## src/rtl/pa_cp0_info_csr_param.sv

```systemverilog
// pa_cp0_info_csr_param: machine-information CSRs with a read-advancing mcpuid window and hart-ID strap capture
module pa_cp0_info_csr_param #(
  parameter int          NUM_IDX   = 3,
  parameter int          HARTID_W  = 4,
  parameter int          AUTO_INC  = 1,
  parameter logic [31:0] VENDOR_ID = 32'h5B7,
  parameter logic [31:0] ARCH_ID   = 32'h0,
  parameter logic [31:0] IMP_ID    = 32'h0
)(
  input  logic                    regs_clk,
  input  logic                    cpurst_b,
  input  logic                    iui_regs_inst_csr,
  input  logic                    mcpuid_local_en,
  input  logic                    mcpuid_wen,
  input  logic [31:0]             iui_regs_wdata,
  input  logic [HARTID_W-1:0]     pad_cpu_hartid,
  input  logic [NUM_IDX*32-1:0]   cpuid_cfg_table,
  output logic [31:0]             mcpuid_value,
  output logic [31:0]             mhartid_value,
  output logic [31:0]             mvendorid_value,
  output logic [31:0]             marchid_value,
  output logic [31:0]             mimpid_value,
  output logic [3:0]              cpuid_index,
  output logic                    cpuid_round_done
);
  localparam logic [3:0] LAST = 4'(NUM_IDX - 1);
  localparam logic [4:0] NUM  = 5'(NUM_IDX);
  logic                r_hartid_vld;
  logic [HARTID_W-1:0] r_hartid;
  logic [3:0]          r_index;
  logic                r_round_done;
  logic                w_rd_fire;
  logic                w_wr_fire;
  logic [3:0]          w_wr_idx;
  logic [3:0]          w_inc_idx;
  logic [31:0]         w_tab [16];
  assign w_rd_fire = iui_regs_inst_csr & mcpuid_local_en & (AUTO_INC != 0);
  assign w_wr_fire = iui_regs_inst_csr & mcpuid_wen;
  assign w_wr_idx  = ({1'b0, iui_regs_wdata[3:0]} < NUM) ? iui_regs_wdata[3:0] : 4'd0;
  assign w_inc_idx = (r_index == LAST) ? 4'd0 : r_index + 4'd1;
  // Unused table slots alias entry 0 so any stray index still reads a defined word
  for (genvar g = 0; g < 16; g++) begin : g_tab
    if (g < NUM_IDX) begin : g_used
      assign w_tab[g] = cpuid_cfg_table[g*32 +: 32];
    end else begin : g_unused
      assign w_tab[g] = cpuid_cfg_table[31:0];
    end
  end
  assign mcpuid_value     = {r_index, w_tab[r_index][27:0]};
  assign mhartid_value    = 32'(r_hartid);
  assign mvendorid_value  = VENDOR_ID;
  assign marchid_value    = ARCH_ID;
  assign mimpid_value     = IMP_ID;
  assign cpuid_index      = r_index;
  assign cpuid_round_done = r_round_done;
  // Window index: a write selects directly and beats a concurrent read advance; wrap pulses round_done
  always_ff @(posedge regs_clk or negedge cpurst_b)
    if (!cpurst_b) begin
      r_index      <= 4'd0;
      r_round_done <= 1'b0;
    end else begin
      r_index      <= w_wr_fire ? w_wr_idx : w_rd_fire ? w_inc_idx : r_index;
      r_round_done <= w_rd_fire & ~w_wr_fire & (r_index == LAST);
    end
  // Latch the hart-ID strap once on the first clock after reset release
  always_ff @(posedge regs_clk or negedge cpurst_b)
    if (!cpurst_b) begin
      r_hartid_vld <= 1'b0;
      r_hartid     <= '0;
    end else if (!r_hartid_vld) begin
      r_hartid_vld <= 1'b1;
      r_hartid     <= pad_cpu_hartid;
    end
endmodule

```

## config.mk

```make
export PLATFORM = ihp-sg13g2
export DESIGN_NAME = pa_cp0_info_csr_param
export DESIGN_NICKNAME = d
export VERILOG_FILES = /design/src/rtl/pa_cp0_info_csr_param.sv
export SDC_FILE = /design/constraint.sdc
export NUM_CORES = 1
export LEC_CHECK = 0
export ABC_AREA = 0
export BUFFER_PORTS_ARGS = -buffer_cell sg13g2_buf_2
export CAP_MARGIN = 15
export CORE_MARGIN = 30
export CORE_UTILIZATION = 33
export DETAILED_ROUTE_END_ITERATION = 6
export PLACE_DENSITY = 0.89
export SLEW_MARGIN = 15
export SYNTH_ARGS = -nofsm -noshare
export SYNTH_HDL_FRONTEND = slang
export SYNTH_SLANG_ARGS = --single-unit
```

## constraint.sdc

```tcl
create_clock -name regs_clk -period 1.9 [get_ports regs_clk]
set_input_delay 0.19 -clock regs_clk [delete_from_list [all_inputs] [get_ports regs_clk]]
set_output_delay 0.19 -clock regs_clk [all_outputs]
set_load 0.02 [all_outputs]
```

# --- Word level (Yosys, flattened, before mapping) ---
# Cells that the tools add are included.
totals:
  reg_bits: 10
  out_inout_bits: 165
op_classes:
  n_addsub: 1
  order_cmp: 2
  eq_ne: 1
  mux: 7
  bitwise_logic: 6
  n_reduce_logical: 1
op_table:
  columns: ["cell", "count"]
  rows:
  - ["binary-select mux 32 bit (select 4 bit)", 1]
  - ["two-way mux 28 bit", 2]
  - ["two-way mux 4 bit", 4]
  - ["greater-or-equal comparator 5 bit (second input constant)", 1]
  - ["inverter 4 -> 5 bit", 1]
  - ["adder 4 x 1 -> 4 bit (second input constant)", 1]
  - ["AND 1 bit", 4]
  - ["== test 4 x 2 -> 1 bit (second input constant)", 1]
  - ["< comparator 4 x 2 -> 1 bit (second input constant)", 1]
  - ["nonzero test 2 bit", 1]
  - ["inverter 1 bit", 1]

# --- Logic depth before layout (Yosys ltp) ---
# Gate-level depths: netlist of run 1.
depth:
  ltp_word: 4
  mapped_depth: 6
  mapped_depth_nobuf: 4

# --- Least setup slack after synthesis of run 1 ---
# No wires, ideal clock.
synth_timing:
  path_type: "register -> output"
  start: "register r_index[0], in the netlist cpuid_index[0]"
  end: "output port mcpuid_value[0]"
  arrival_ps: 960
  required_ps: 1710
  setup_slack_ps: 750
  path_stages_with_launch: 7
  cell_sequence: "dfrbpq_1 nor2b_2 and2_1 or2_1 buf_8 buf_16 o21ai_1"
synth_between:
  elab_chain_cells: 4
synth_lines:
  columns: ["element", "line", "text"]
  rows:
  - ["from (decl)", "30", "logic [3:0] r_index;"]
  - ["from (signal assigned)", "62", "r_index <= w_wr_fire ? w_wr_idx : w_rd_fire ? w_inc_idx : r_index;"]
  - ["inverter 4 -> 5 bit (not written as such)", "49", "assign mcpuid_value = {r_index, w_tab[r_index][27:0]};"]
  - ["binary-select mux 32 bit (select 4 bit)", "49", null]
  - ["two-way mux 28 bit (not written as such) (2 in series)", "49", null]
  - ["to (decl)", "18", "output logic [31:0] mcpuid_value,"]
# No other way between the ends. The select of a mux whose other input is x is not followed.

# --- Final worst setup path of run 1 ---
layout_timing:
  start: "register r_index[0], in the netlist cpuid_index[0]"
  end: "output port mcpuid_value[12]"
# Same word-level chain as after synthesis.

==> results of run 1 <==
[per-layer routing]
metal	part of all wire, %	wire length, µm	track usage [%]
Metal2	52	7340	18.5
Metal3	46	6520	12.3
Metal4	1.4	191	0
Metal5	0	0	0
[power groups by stage]
stage | logic [W] | registers [W] | clock network [W]
floorplan | 0.000938 | 0.000370 | 0
global placement | 0.00119 | 0.000353 | 0
detailed placement | 0.00122 | 0.000356 | 0
CTS | 0.00122 | 0.000353 | 0.0000992
global route | 0.00133 | 0.000357 | 0.000104
finish | 0.00123 | 0.000353 | 0.0000988
[worst max-delay path, stage by stage, from the launching register on]
cell      delay, ps
dfrbpq_1        220
buf_1           140
nor3_2          230
or2_1           230
buf_1           210
o21ai_1         110
buf_2           120
[flip-flops by register name, summed over array words and instances, names as in the netlist]
signal / cells
cpuid_round_done: 1
r_hartid: 4
r_hartid_vld: 1
cpuid_index: 4
[final cells by class]
class	count	area share, %
Timing Repair Buffer	151	34.8
Multi-Input combinational cell	90	23.9
Tie cell	125	23.5
Sequential cell	10	12.7
Inverter	29	4.08
Clock buffer	3	1.13
[cell usage in the layout (no fill, tap or decap), types with 3 or more instances in the layout]
master and instances:
buf_2 137, tielo 116, o21ai_1 35, inv_1 29, a22oi_1 29, buf_1 14, dfrbpq_1 10, tiehi 9
mux2_1 4, nor2b_1 3, nand2_1 3, buf_4 3
[cells by family (layout without fill, tap and decap cells)]
kind of cell / after synthesis / after routing / share of synthesized area [%]
AND/OR/NAND/NOR: 19 / 19 / 6.76
flip-flops: 10 / 10 / 17.9
AO/OA/AOI/OAI: 67 / 67 / 24.3
buffers and inverters: 166 / 183 / 47.9
multiplexers: 4 / 4 / 2.65
other: 2 / 125 / 0.530
[worst paths after layout]
kind	endpoint	start	slack, ps
max	mcpuid_value[12]	cpuid_index[0]	280
max in group asynchronous	cpuid_index[3]	cpurst_b	1460
min	cpuid_round_done	mcpuid_local_en	210
min reg2reg	r_hartid[0]	r_hartid[0]	330
min in group asynchronous	r_hartid[0]	cpurst_b	240
max reg2reg	cpuid_round_done	cpuid_index[0]	850
[per-stage QoR]
stage	cells	cell area (µm²)	power, W	setup slack, ps	utilization (%)
3_3_place_gp	405	3820	0.00154	449	46.5
5_1_grt	408	3870	0.00179	116	47.0
6_report	408	3870	0.00168	279	47.0
4_1_cts	408	3870	0.00167	237	47.0
3_5_place_dp	405	3820	0.00157	430	46.5
2_1_floorplan	391	3630	0.00131	750	-
==> impl_metrics.csv, run 1 <==
group,metric,value,unit
status,outcome,"completed",
cts,cts_setup_buffers,0,
finish,final-seq-area,490,µm²
finish,drive_above_1_share,35.0,%
critical_path,crit_fanout,8,
min_path,hold_class,"in2reg",
floorplanning,die-width,151,µm
yosys,synth_cells,268,
yosys,netlist_area,2740,µm²
sta,finalSetupViolCount,0,
cts,clock_path_buffers,2,
cts,cts_root_buf,"buf_4",
pwr,swShare,52.6,%
finish,syn_to_final_growth,41.2,%
finish,n_antenna_cell,0,
drt,vias,1738,
cts,tritoncts,"done",
pwr,powerDensity,435,nW/µm²
finish,multi_input_area,924,µm²
sta,max_freq,617,MHz
yosys,ys_seq_area_share,17.9,%
floorplanning,std_cell_rows,24,
global_routing,grt_pass1_vias,1755,
pwr,pwr-share-seq,21.0,%
place,io_buffers,137,
drt,antenna_left,0,
sta,final.setup.tns,0,ps
drt,avgRoutedWirePerCell,34.4,µm
sta,drv_fanout,0,
global_routing,grt_max_degree,9,
yosys,synth_area_leader_cell,"buf_1",
pwr,vdd_ir_drop_max,6.56,mV
finish,fin_nets,547,
pwr,clockPowerShare,5.9,%
critical_path,critical_path_class,"reg2out",
global_routing,track_usage,7.53,%
drt,first_pass_iters,4,
critical_path,endpoint_kind,"primary output",
yosys,ys_seq_elements,10,
floorplanning,pin_count,302,
yosys,ys_types,26,
cts,cts_made_buffers,3,
sta,finalHoldViolCount,0,
sta,relSlewSlack,91.0,%
floorplanning,core-area,8230,µm²
critical_path,required,1710,ps
yosys,synth_most_common_cell,"buf_1",
global_routing,grt_overflow,0,
yosys,syn_avg_cell_area,10.2,µm²
critical_path,reg2regPathDepth,4,
sta,clock_skew,1.17,ps
pwr,intPower,0.000797,W
drt,vias_per_cell,4.26,
cts,cts_resized,0,
cts,cts.htree.levels,1,
sta,fin_crit_sh,85.3,%
floorplanning,dieArea,22800,µm²
job,maxCapViolCount,0,
global_routing,grt_pass1_wl,17.1,mm
floorplanning,tapCellCount,0,
sta,period_minus_slack,1620,ps
cts,clkSinkCount,10,
cts,holdBufCountCts,0,
place,hpwl,13.1,mm
drt,wirelength,14.0,mm
min_path,holdPathStages,2,
pwr,power.switching,0.000884,W
drt,drtIter0Drc,125,
place,place_congestion,0.630,
cts,clkTransAtPathRegs,40,ps
finish,fillCellCount,535,
floorplanning,die_y,151,µm
yosys,synth_ff_type,"dfrbpq_1",
cts,clk_latency,160,ps
drt,drcViolationCount,0,
critical_path,critPathLaunchType,"flip-flop",
sta,slew_violations,0,
sta,tightest_slew,225,ps
critical_path,arrival,1430,ps
yosys,ys_top_cells_by_area,"buf_1 34%, dfrbpq_1 18%, o21ai_1 12%",
pwr,power.leakage,287,nW
sta,hold_ws,214,ps
sta,rsz0062_at_grt,"no",
yosys,synthTopCellsByCount,"128 x buf_1, 35 x o21ai_1, 29 x a22oi_1, 29 x inv_1, 10 x dfrbpq_1",
yosys,yosys.area.top_type_share,33.9,%
floorplanning,start_util,33.3,%
yosys,synth-warning-count,1,
pwr,p_comb_share,73.1,%
global_routing,antenna_found_initial,0,
Note: power is estimated with default switching activity, not from simulation.
==> run 2, diff against run 1 <==
Settings changed: ABC_AREA 0 to 1, CORE_UTILIZATION 33 to 35, PLACE_DENSITY 0.89 to 0.88, RECOVER_POWER set to 25.
==> run 2 against run 1 <==
Net effect: utilization grew 4.2 points; clock-buffer cell count is the same; setup slack gained 130 ps; global-route usage shrank 0.067 points.
==> impl_metrics.csv, run 2 <==
group,metric,value,unit
critical_path,crit_fanout,8,
sta,tightest_slew,211,ps
critical_path,arrival,1300,ps
global_routing,grt_overflow,0,
sta,fin_crit_sh,78.5,%
sta,final.setup.tns,0,ps
critical_path,required,1710,ps
sta,clock_skew,3.86,ps
critical_path,endpoint_kind,"primary output",
finish,syn_to_final_growth,40.2,%
place,place_congestion,0.628,
sta,fin_ws,408,ps
sta,slew_violations,0,
floorplanning,std_cell_rows,24,
yosys,synth_cells,331,
floorplanning,start_util,36.5,%
sta,finalSetupViolCount,0,
cts,clkSinkCount,10,
drt,drcViolationCount,0,
drt,wirelength,14.2,mm
cts,cts_root_buf,"buf_4",
yosys,ys_top_cells_by_area,"buf_1 30%, nor2b_1 17%, dfrbpq_1 16%",
critical_path,critPathLaunchType,"flip-flop",
floorplanning,core-area,8530,µm²
cts,clk_latency,160,ps
floorplanning,tapCellCount,0,
cts,tritoncts,"done",
place,place_area,4330,µm²
finish,fin_nets,612,
pwr,powerDensity,354,nW/µm²
finish,fin_cells,473,
yosys,synthTopCellsByCount,"130 x buf_1, 58 x nor2b_1, 35 x nand2_1, 35 x nor2_1, 33 x nand3_1",
global_routing,grt_max_degree,9,
sta,finalHoldViolCount,0,
sta,max_freq,670,MHz
sta,rsz0062_at_grt,"no",
global_routing,antenna_found_initial,0,
cts,clock_path_buffers,2,
floorplanning,die_y,154,µm
pwr,vdd_ir_drop_max,3.59,mV
sta,relSlewSlack,91.6,%
cts,cts_made_buffers,3,
drt,vias,1846,
drt,first_pass_iters,4,
yosys,ys_types,19,
global_routing,track_usage,7.46,%
floorplanning,dieArea,23800,µm²
status,outcome,"completed",
pwr,power.leakage,278,nW
min_path,hold_class,"in2reg",
yosys,netlist_area,3120,µm²
yosys,synth_ff_type,"dfrbpq_1",
finish,final_cell_mix,"137 x buf_2, 116 x tielo, 58 x nor2b_1",
sta,drv_fanout,0,
job,maxCapViolCount,0,
place,io_buffers,137,
place,hpwl,13.4,mm
yosys,ys_seq_elements,10,
place,dp_cells,470,
finish,n_antenna_cell,0,
yosys,synth-warning-count,1,
yosys,synth_area_leader_cell,"buf_1",
global_routing,grt_pass1_wl,18.0,mm
sta,hold_ws,175,ps
cts,clkTransAtPathRegs,40,ps
floorplanning,die-width,154,µm
finish,drive_above_1_share,30.7,%
global_routing,grt_pass1_vias,1863,
yosys,syn_avg_cell_area,9.41,µm²
drt,vias_per_cell,3.90,
critical_path,critical_path_class,"reg2out",
cts,cts_resized,0,
cts,holdBufCountCts,0,
cts,cts_setup_buffers,0,
sta,period_minus_slack,1490,ps
drt,drtIter0Drc,97,
drt,avgRoutedWirePerCell,30.1,µm
cts,cts.htree.levels,1,
yosys,yosys.area.top_type_share,30.3,%
finish,final_common_cell,"buf_2",
place,dp_slack,586,ps
finish,fin_area,4370,µm²
drt,antenna_left,0,
floorplanning,pin_count,302,
yosys,ys_seq_area_share,15.7,%
yosys,synth_most_common_cell,"buf_1",
[run 2: cell count changes in the layout (fill, tap and decap cells not counted), moves of 4 or more]
| cell | delta |
|---|---|
| o21ai_1 | -34 |
| nand3_1 | +31 |
| nand2_1 | +32 |
| a22oi_1 | -29 |
| nor2b_1 | +55 |
| inv_1 | -26 |
| buf_1 | +4 |
| nor2_1 | +33 |
[run 2: critical path: stages, from the launching register on]
cell and delay [ps]:
dfrbpq_1 230, nor2_2 110, nand3_1 210, buf_4 160, buf_1 140, nor2b_1 80
nor2_1 60, nand2_1 50, buf_2 110
[run 2: cell type report]
| type | count | area [µm²] |
|---|---|---|
| Fill cell | 543 | 4170 |
| Sequential cell | 10 | 490 |
| Multi-Input combinational cell | 176 | 1520 |
| Timing Repair Buffer | 156 | 1390 |
| Inverter | 3 | 16.3 |
| Clock buffer | 3 | 43.5 |
| Tie cell | 125 | 907 |
[run 2: path summary, 6_finish.rpt]
kind	start	endpoint	slack, ps	cells after the start
min in group asynchronous	cpurst_b	cpuid_round_done	290	1
max	cpuid_index[2]	mcpuid_value[27]	410	8
max reg2reg	cpuid_index[0]	cpuid_index[3]	1110	4
max in group asynchronous	cpurst_b	r_hartid[2]	1390	2
min reg2reg	r_hartid[2]	r_hartid[2]	320	1
min	mcpuid_wen	cpuid_round_done	170	2
[run 2: cells by family (layout without fill, tap and decap cells)]
kind of cell              after synthesis  in the layout  share of synthesized area, %
xor gates and xnor gates                1              1                         0.466
DFF                                    10             10                          15.7
AOI/OAI and AO/OA                       4              4                          1.16
muxes                                   4              4                          2.33
other                                   2            125                         0.466
and+or+nand+nor                       167            167                          44.9
buffers and inverters                 143            162                          34.9
[run 2: metrics by stage]
| step | util, % | power, W |
|---|---|---|
| finish | 51.2 | 0.00155 |
| global route | 51.2 | 0.00166 |
| CTS | 51.2 | 0.00154 |
| detailed placement | 50.7 | 0.00143 |
| global placement | 50.7 | 0.00140 |
| floorplan | - | 0.00109 |
[run 2: layer usage]
metal	up-vias	global-route usage, %	wire, µm
Metal1	1062	-	-
Metal2	772	19.4	7990
Metal3	12	11.4	6190
Metal4	0	0	34
Metal5	-	0	0
[run 2: power breakdown]
group	internal [W]	switching, W	total (W)
Clock	0.0000577	0.0000401	0.0000980
Sequential	0.000319	0.0000259	0.000345
Combinational	0.000395	0.000708	0.00110
Total	0.000772	0.000774	0.00155
==> run 3, diff against run 2 <==
Settings changed: CORE_UTILIZATION 35 to 30, PLACE_DENSITY 0.88 to 0.8.
Clock period 1.9 ns to 1.3 ns, I/O delays scaled along.
==> run 3 against run 2 <==
Net effect: clock skew decreased by 2.4 ps; hold slack got worse by 66 ps; sequential cell count did not move; via count grew 4.4%; final area increased by 2.9%; final cell count is 2.1% higher; combinational power is 56% higher; critical path depth did not move; setup slack worse by 310 ps; clock-buffer cell count unchanged; register-to-register slack worse by 640 ps; clock power increased by 51%; largest cell class unchanged.
==> impl_metrics.csv, run 3 (synthesis results as in run 2) <==
group,metric,value,unit
status,outcome,"completed",
finish,multi_input_area,1530,µm²
sta,drv_fanout,0,
sta,finalHoldViolCount,0,
sta,clock_skew,1.45,ps
finish,final-seq-area,494,µm²
floorplanning,core-area,9950,µm²
floorplanning,die-width,162,µm
job,maxCapViolCount,0,
finish,fin_area,4500,µm²
cts,clkSinkCount,10,
drt,antenna_left,0,
cts,holdBufCountCts,0,
min_path,hold_end,"cpuid_round_done",
critical_path,rr_startpoint,"cpuid_index[0]",
global_routing,grt_pass1_wl,18.7,mm
sta,finalSetupViolCount,0,
cts,cts.htree.levels,1,
finish,final_common_cell,"buf_2",
sta,slew_violations,0,
min_path,holdCritStartpoint,"mcpuid_wen",
cts,cts_made_buffers,3,
min_path,holdPathStages,2,
drt,wl_metal4,130,µm
global_routing,track_usage,6.93,%
critical_path,r2r_end,"cpuid_index[3]",
finish,fin_nets,622,
critical_path,startpoint,"cpuid_index[3]",
floorplanning,pin_count,302,
critical_path,critical_path_class,"reg2out",
floorplanning,tapCellCount,0,
finish,final_cell_mix,"143 x buf_2, 116 x tielo, 56 x nor2b_1",
floorplanning,std_cell_rows,26,
cts,tritoncts,"done",
critical_path,endpoint_kind,"primary output",
cts,cts_root_buf,"buf_4",
sta,max_freq,830,MHz
floorplanning,die_y,162,µm
drt,avgRoutedWirePerCell,29.9,µm
drt,vias_per_cell,3.99,
critical_path,arrival,1080,ps
critical_path,reg2regPathDepth,5,
drt,wirelength,14.4,mm
cts,clk_latency,160,ps
floorplanning,start_util,31.3,%
cts,clkTransAtPathRegs,40,ps
min_path,hold_class,"in2reg",
finish,n_antenna_cell,0,
sta,relSlewSlack,92.6,%
finish,syn_to_final_growth,44.3,%
finish,final_util,45.2,%
place,place_area,4370,µm²
finish,drive_above_1_share,32.9,%
sta,period_minus_slack,1210,ps
pwr,vdd_ir_drop_max,4.58,mV
finish,fin_cells,483,
global_routing,grt_max_degree,9,
finish,fillCellCount,671,
place,io_buffers,137,
place,dp_slack,165,ps
critical_path,crit_fanout,7,
critical_path,critPathLaunchType,"flip-flop",
global_routing,grt_pass1_vias,2063,
pwr,powerDensity,522,nW/µm²
global_routing,grt_overflow,0,
critical_path,required,1170,ps
pwr,power.leakage,357,nW
drt,top_layer_used,"Metal4",
critical_path,r2r_setup_slack,470,ps
drt,drtIter0Drc,75,
drt,wl_metal2,8.37,mm
drt,dr_wl_metal3,5.93,mm
sta,tightest_slew,187,ps
drt,vias,1927,
drt,first_pass_iters,6,
global_routing,antenna_found_initial,0,
floorplanning,dieArea,26200,µm²
sta,fin_crit_sh,92.7,%
sta,fin_ws,94.7,ps
place,dp_cells,475,
place,hpwl,13.5,mm
cts,clock_path_buffers,2,
drt,drcViolationCount,0,
sta,final.setup.tns,0,ps
place,place_congestion,0.630,
[run 3: where the power goes]
group | internal, W | total [W] | switching, W
Sequential | 0.000468 | 0.000483 | 0.0000152
Clock | 0.0000845 | 0.000148 | 0.0000628
Combinational | 0.000648 | 0.00172 | 0.00107
Total | 0.00120 | 0.00235 | 0.00115
[run 3: critical path: stages, from the launching register on]
cell	delay, ps
dfrbpq_2	200
nor2_2	80
nand3_1	120
buf_4	120
buf_1	120
nor2b_1	70
nor2_1	40
nand2_1	40
buf_2	110
[run 3: cell type report]
cell class / count / share of cell area [%]
clock buffer: 3 / 0.969
inverter: 3 / 0.363
multi-input combinational: 176 / 34.1
sequential: 10 / 11.0
tie: 125 / 20.2
timing repair buffer: 166 / 33.4
[run 3: worst max path at each step]
stage                  endpoint  slack [ps]  cells after the start
2_1_floorplan  mcpuid_value[10]         340                      7
3_3_place_gp   mcpuid_value[15]         200                      8
6_report        mcpuid_value[5]          90                      8
4_1_cts        mcpuid_value[10]          20                      8
3_5_place_dp   mcpuid_value[15]         170                      8
5_1_grt        mcpuid_value[23]         -10                      9
[run 3: timing repair]
action,CTS,global route
resized for setup,3,13
cloned,0,0
pin swaps,0,1
setup endpoints to repair,6,25
setup buffers,0,6
[run 3: per-layer routing]
| metal | GRT usage [%] | vias up |
|---|---|---|
| Metal2 | 18.3 | 820 |
| Metal4 | 0.103 | 0 |
| Metal3 | 10.2 | 24 |
| Metal5 | 0 | - |
| Metal1 | - | 1083 |
[run 3: metrics by stage]
step,total power [W],hold WS [ps]
4_1_cts,0.00229,108
3_3_place_gp,0.00209,277
2_1_floorplan,0.00159,189
5_1_grt,0.00253,112
3_5_place_dp,0.00213,284
6_report,0.00235,109
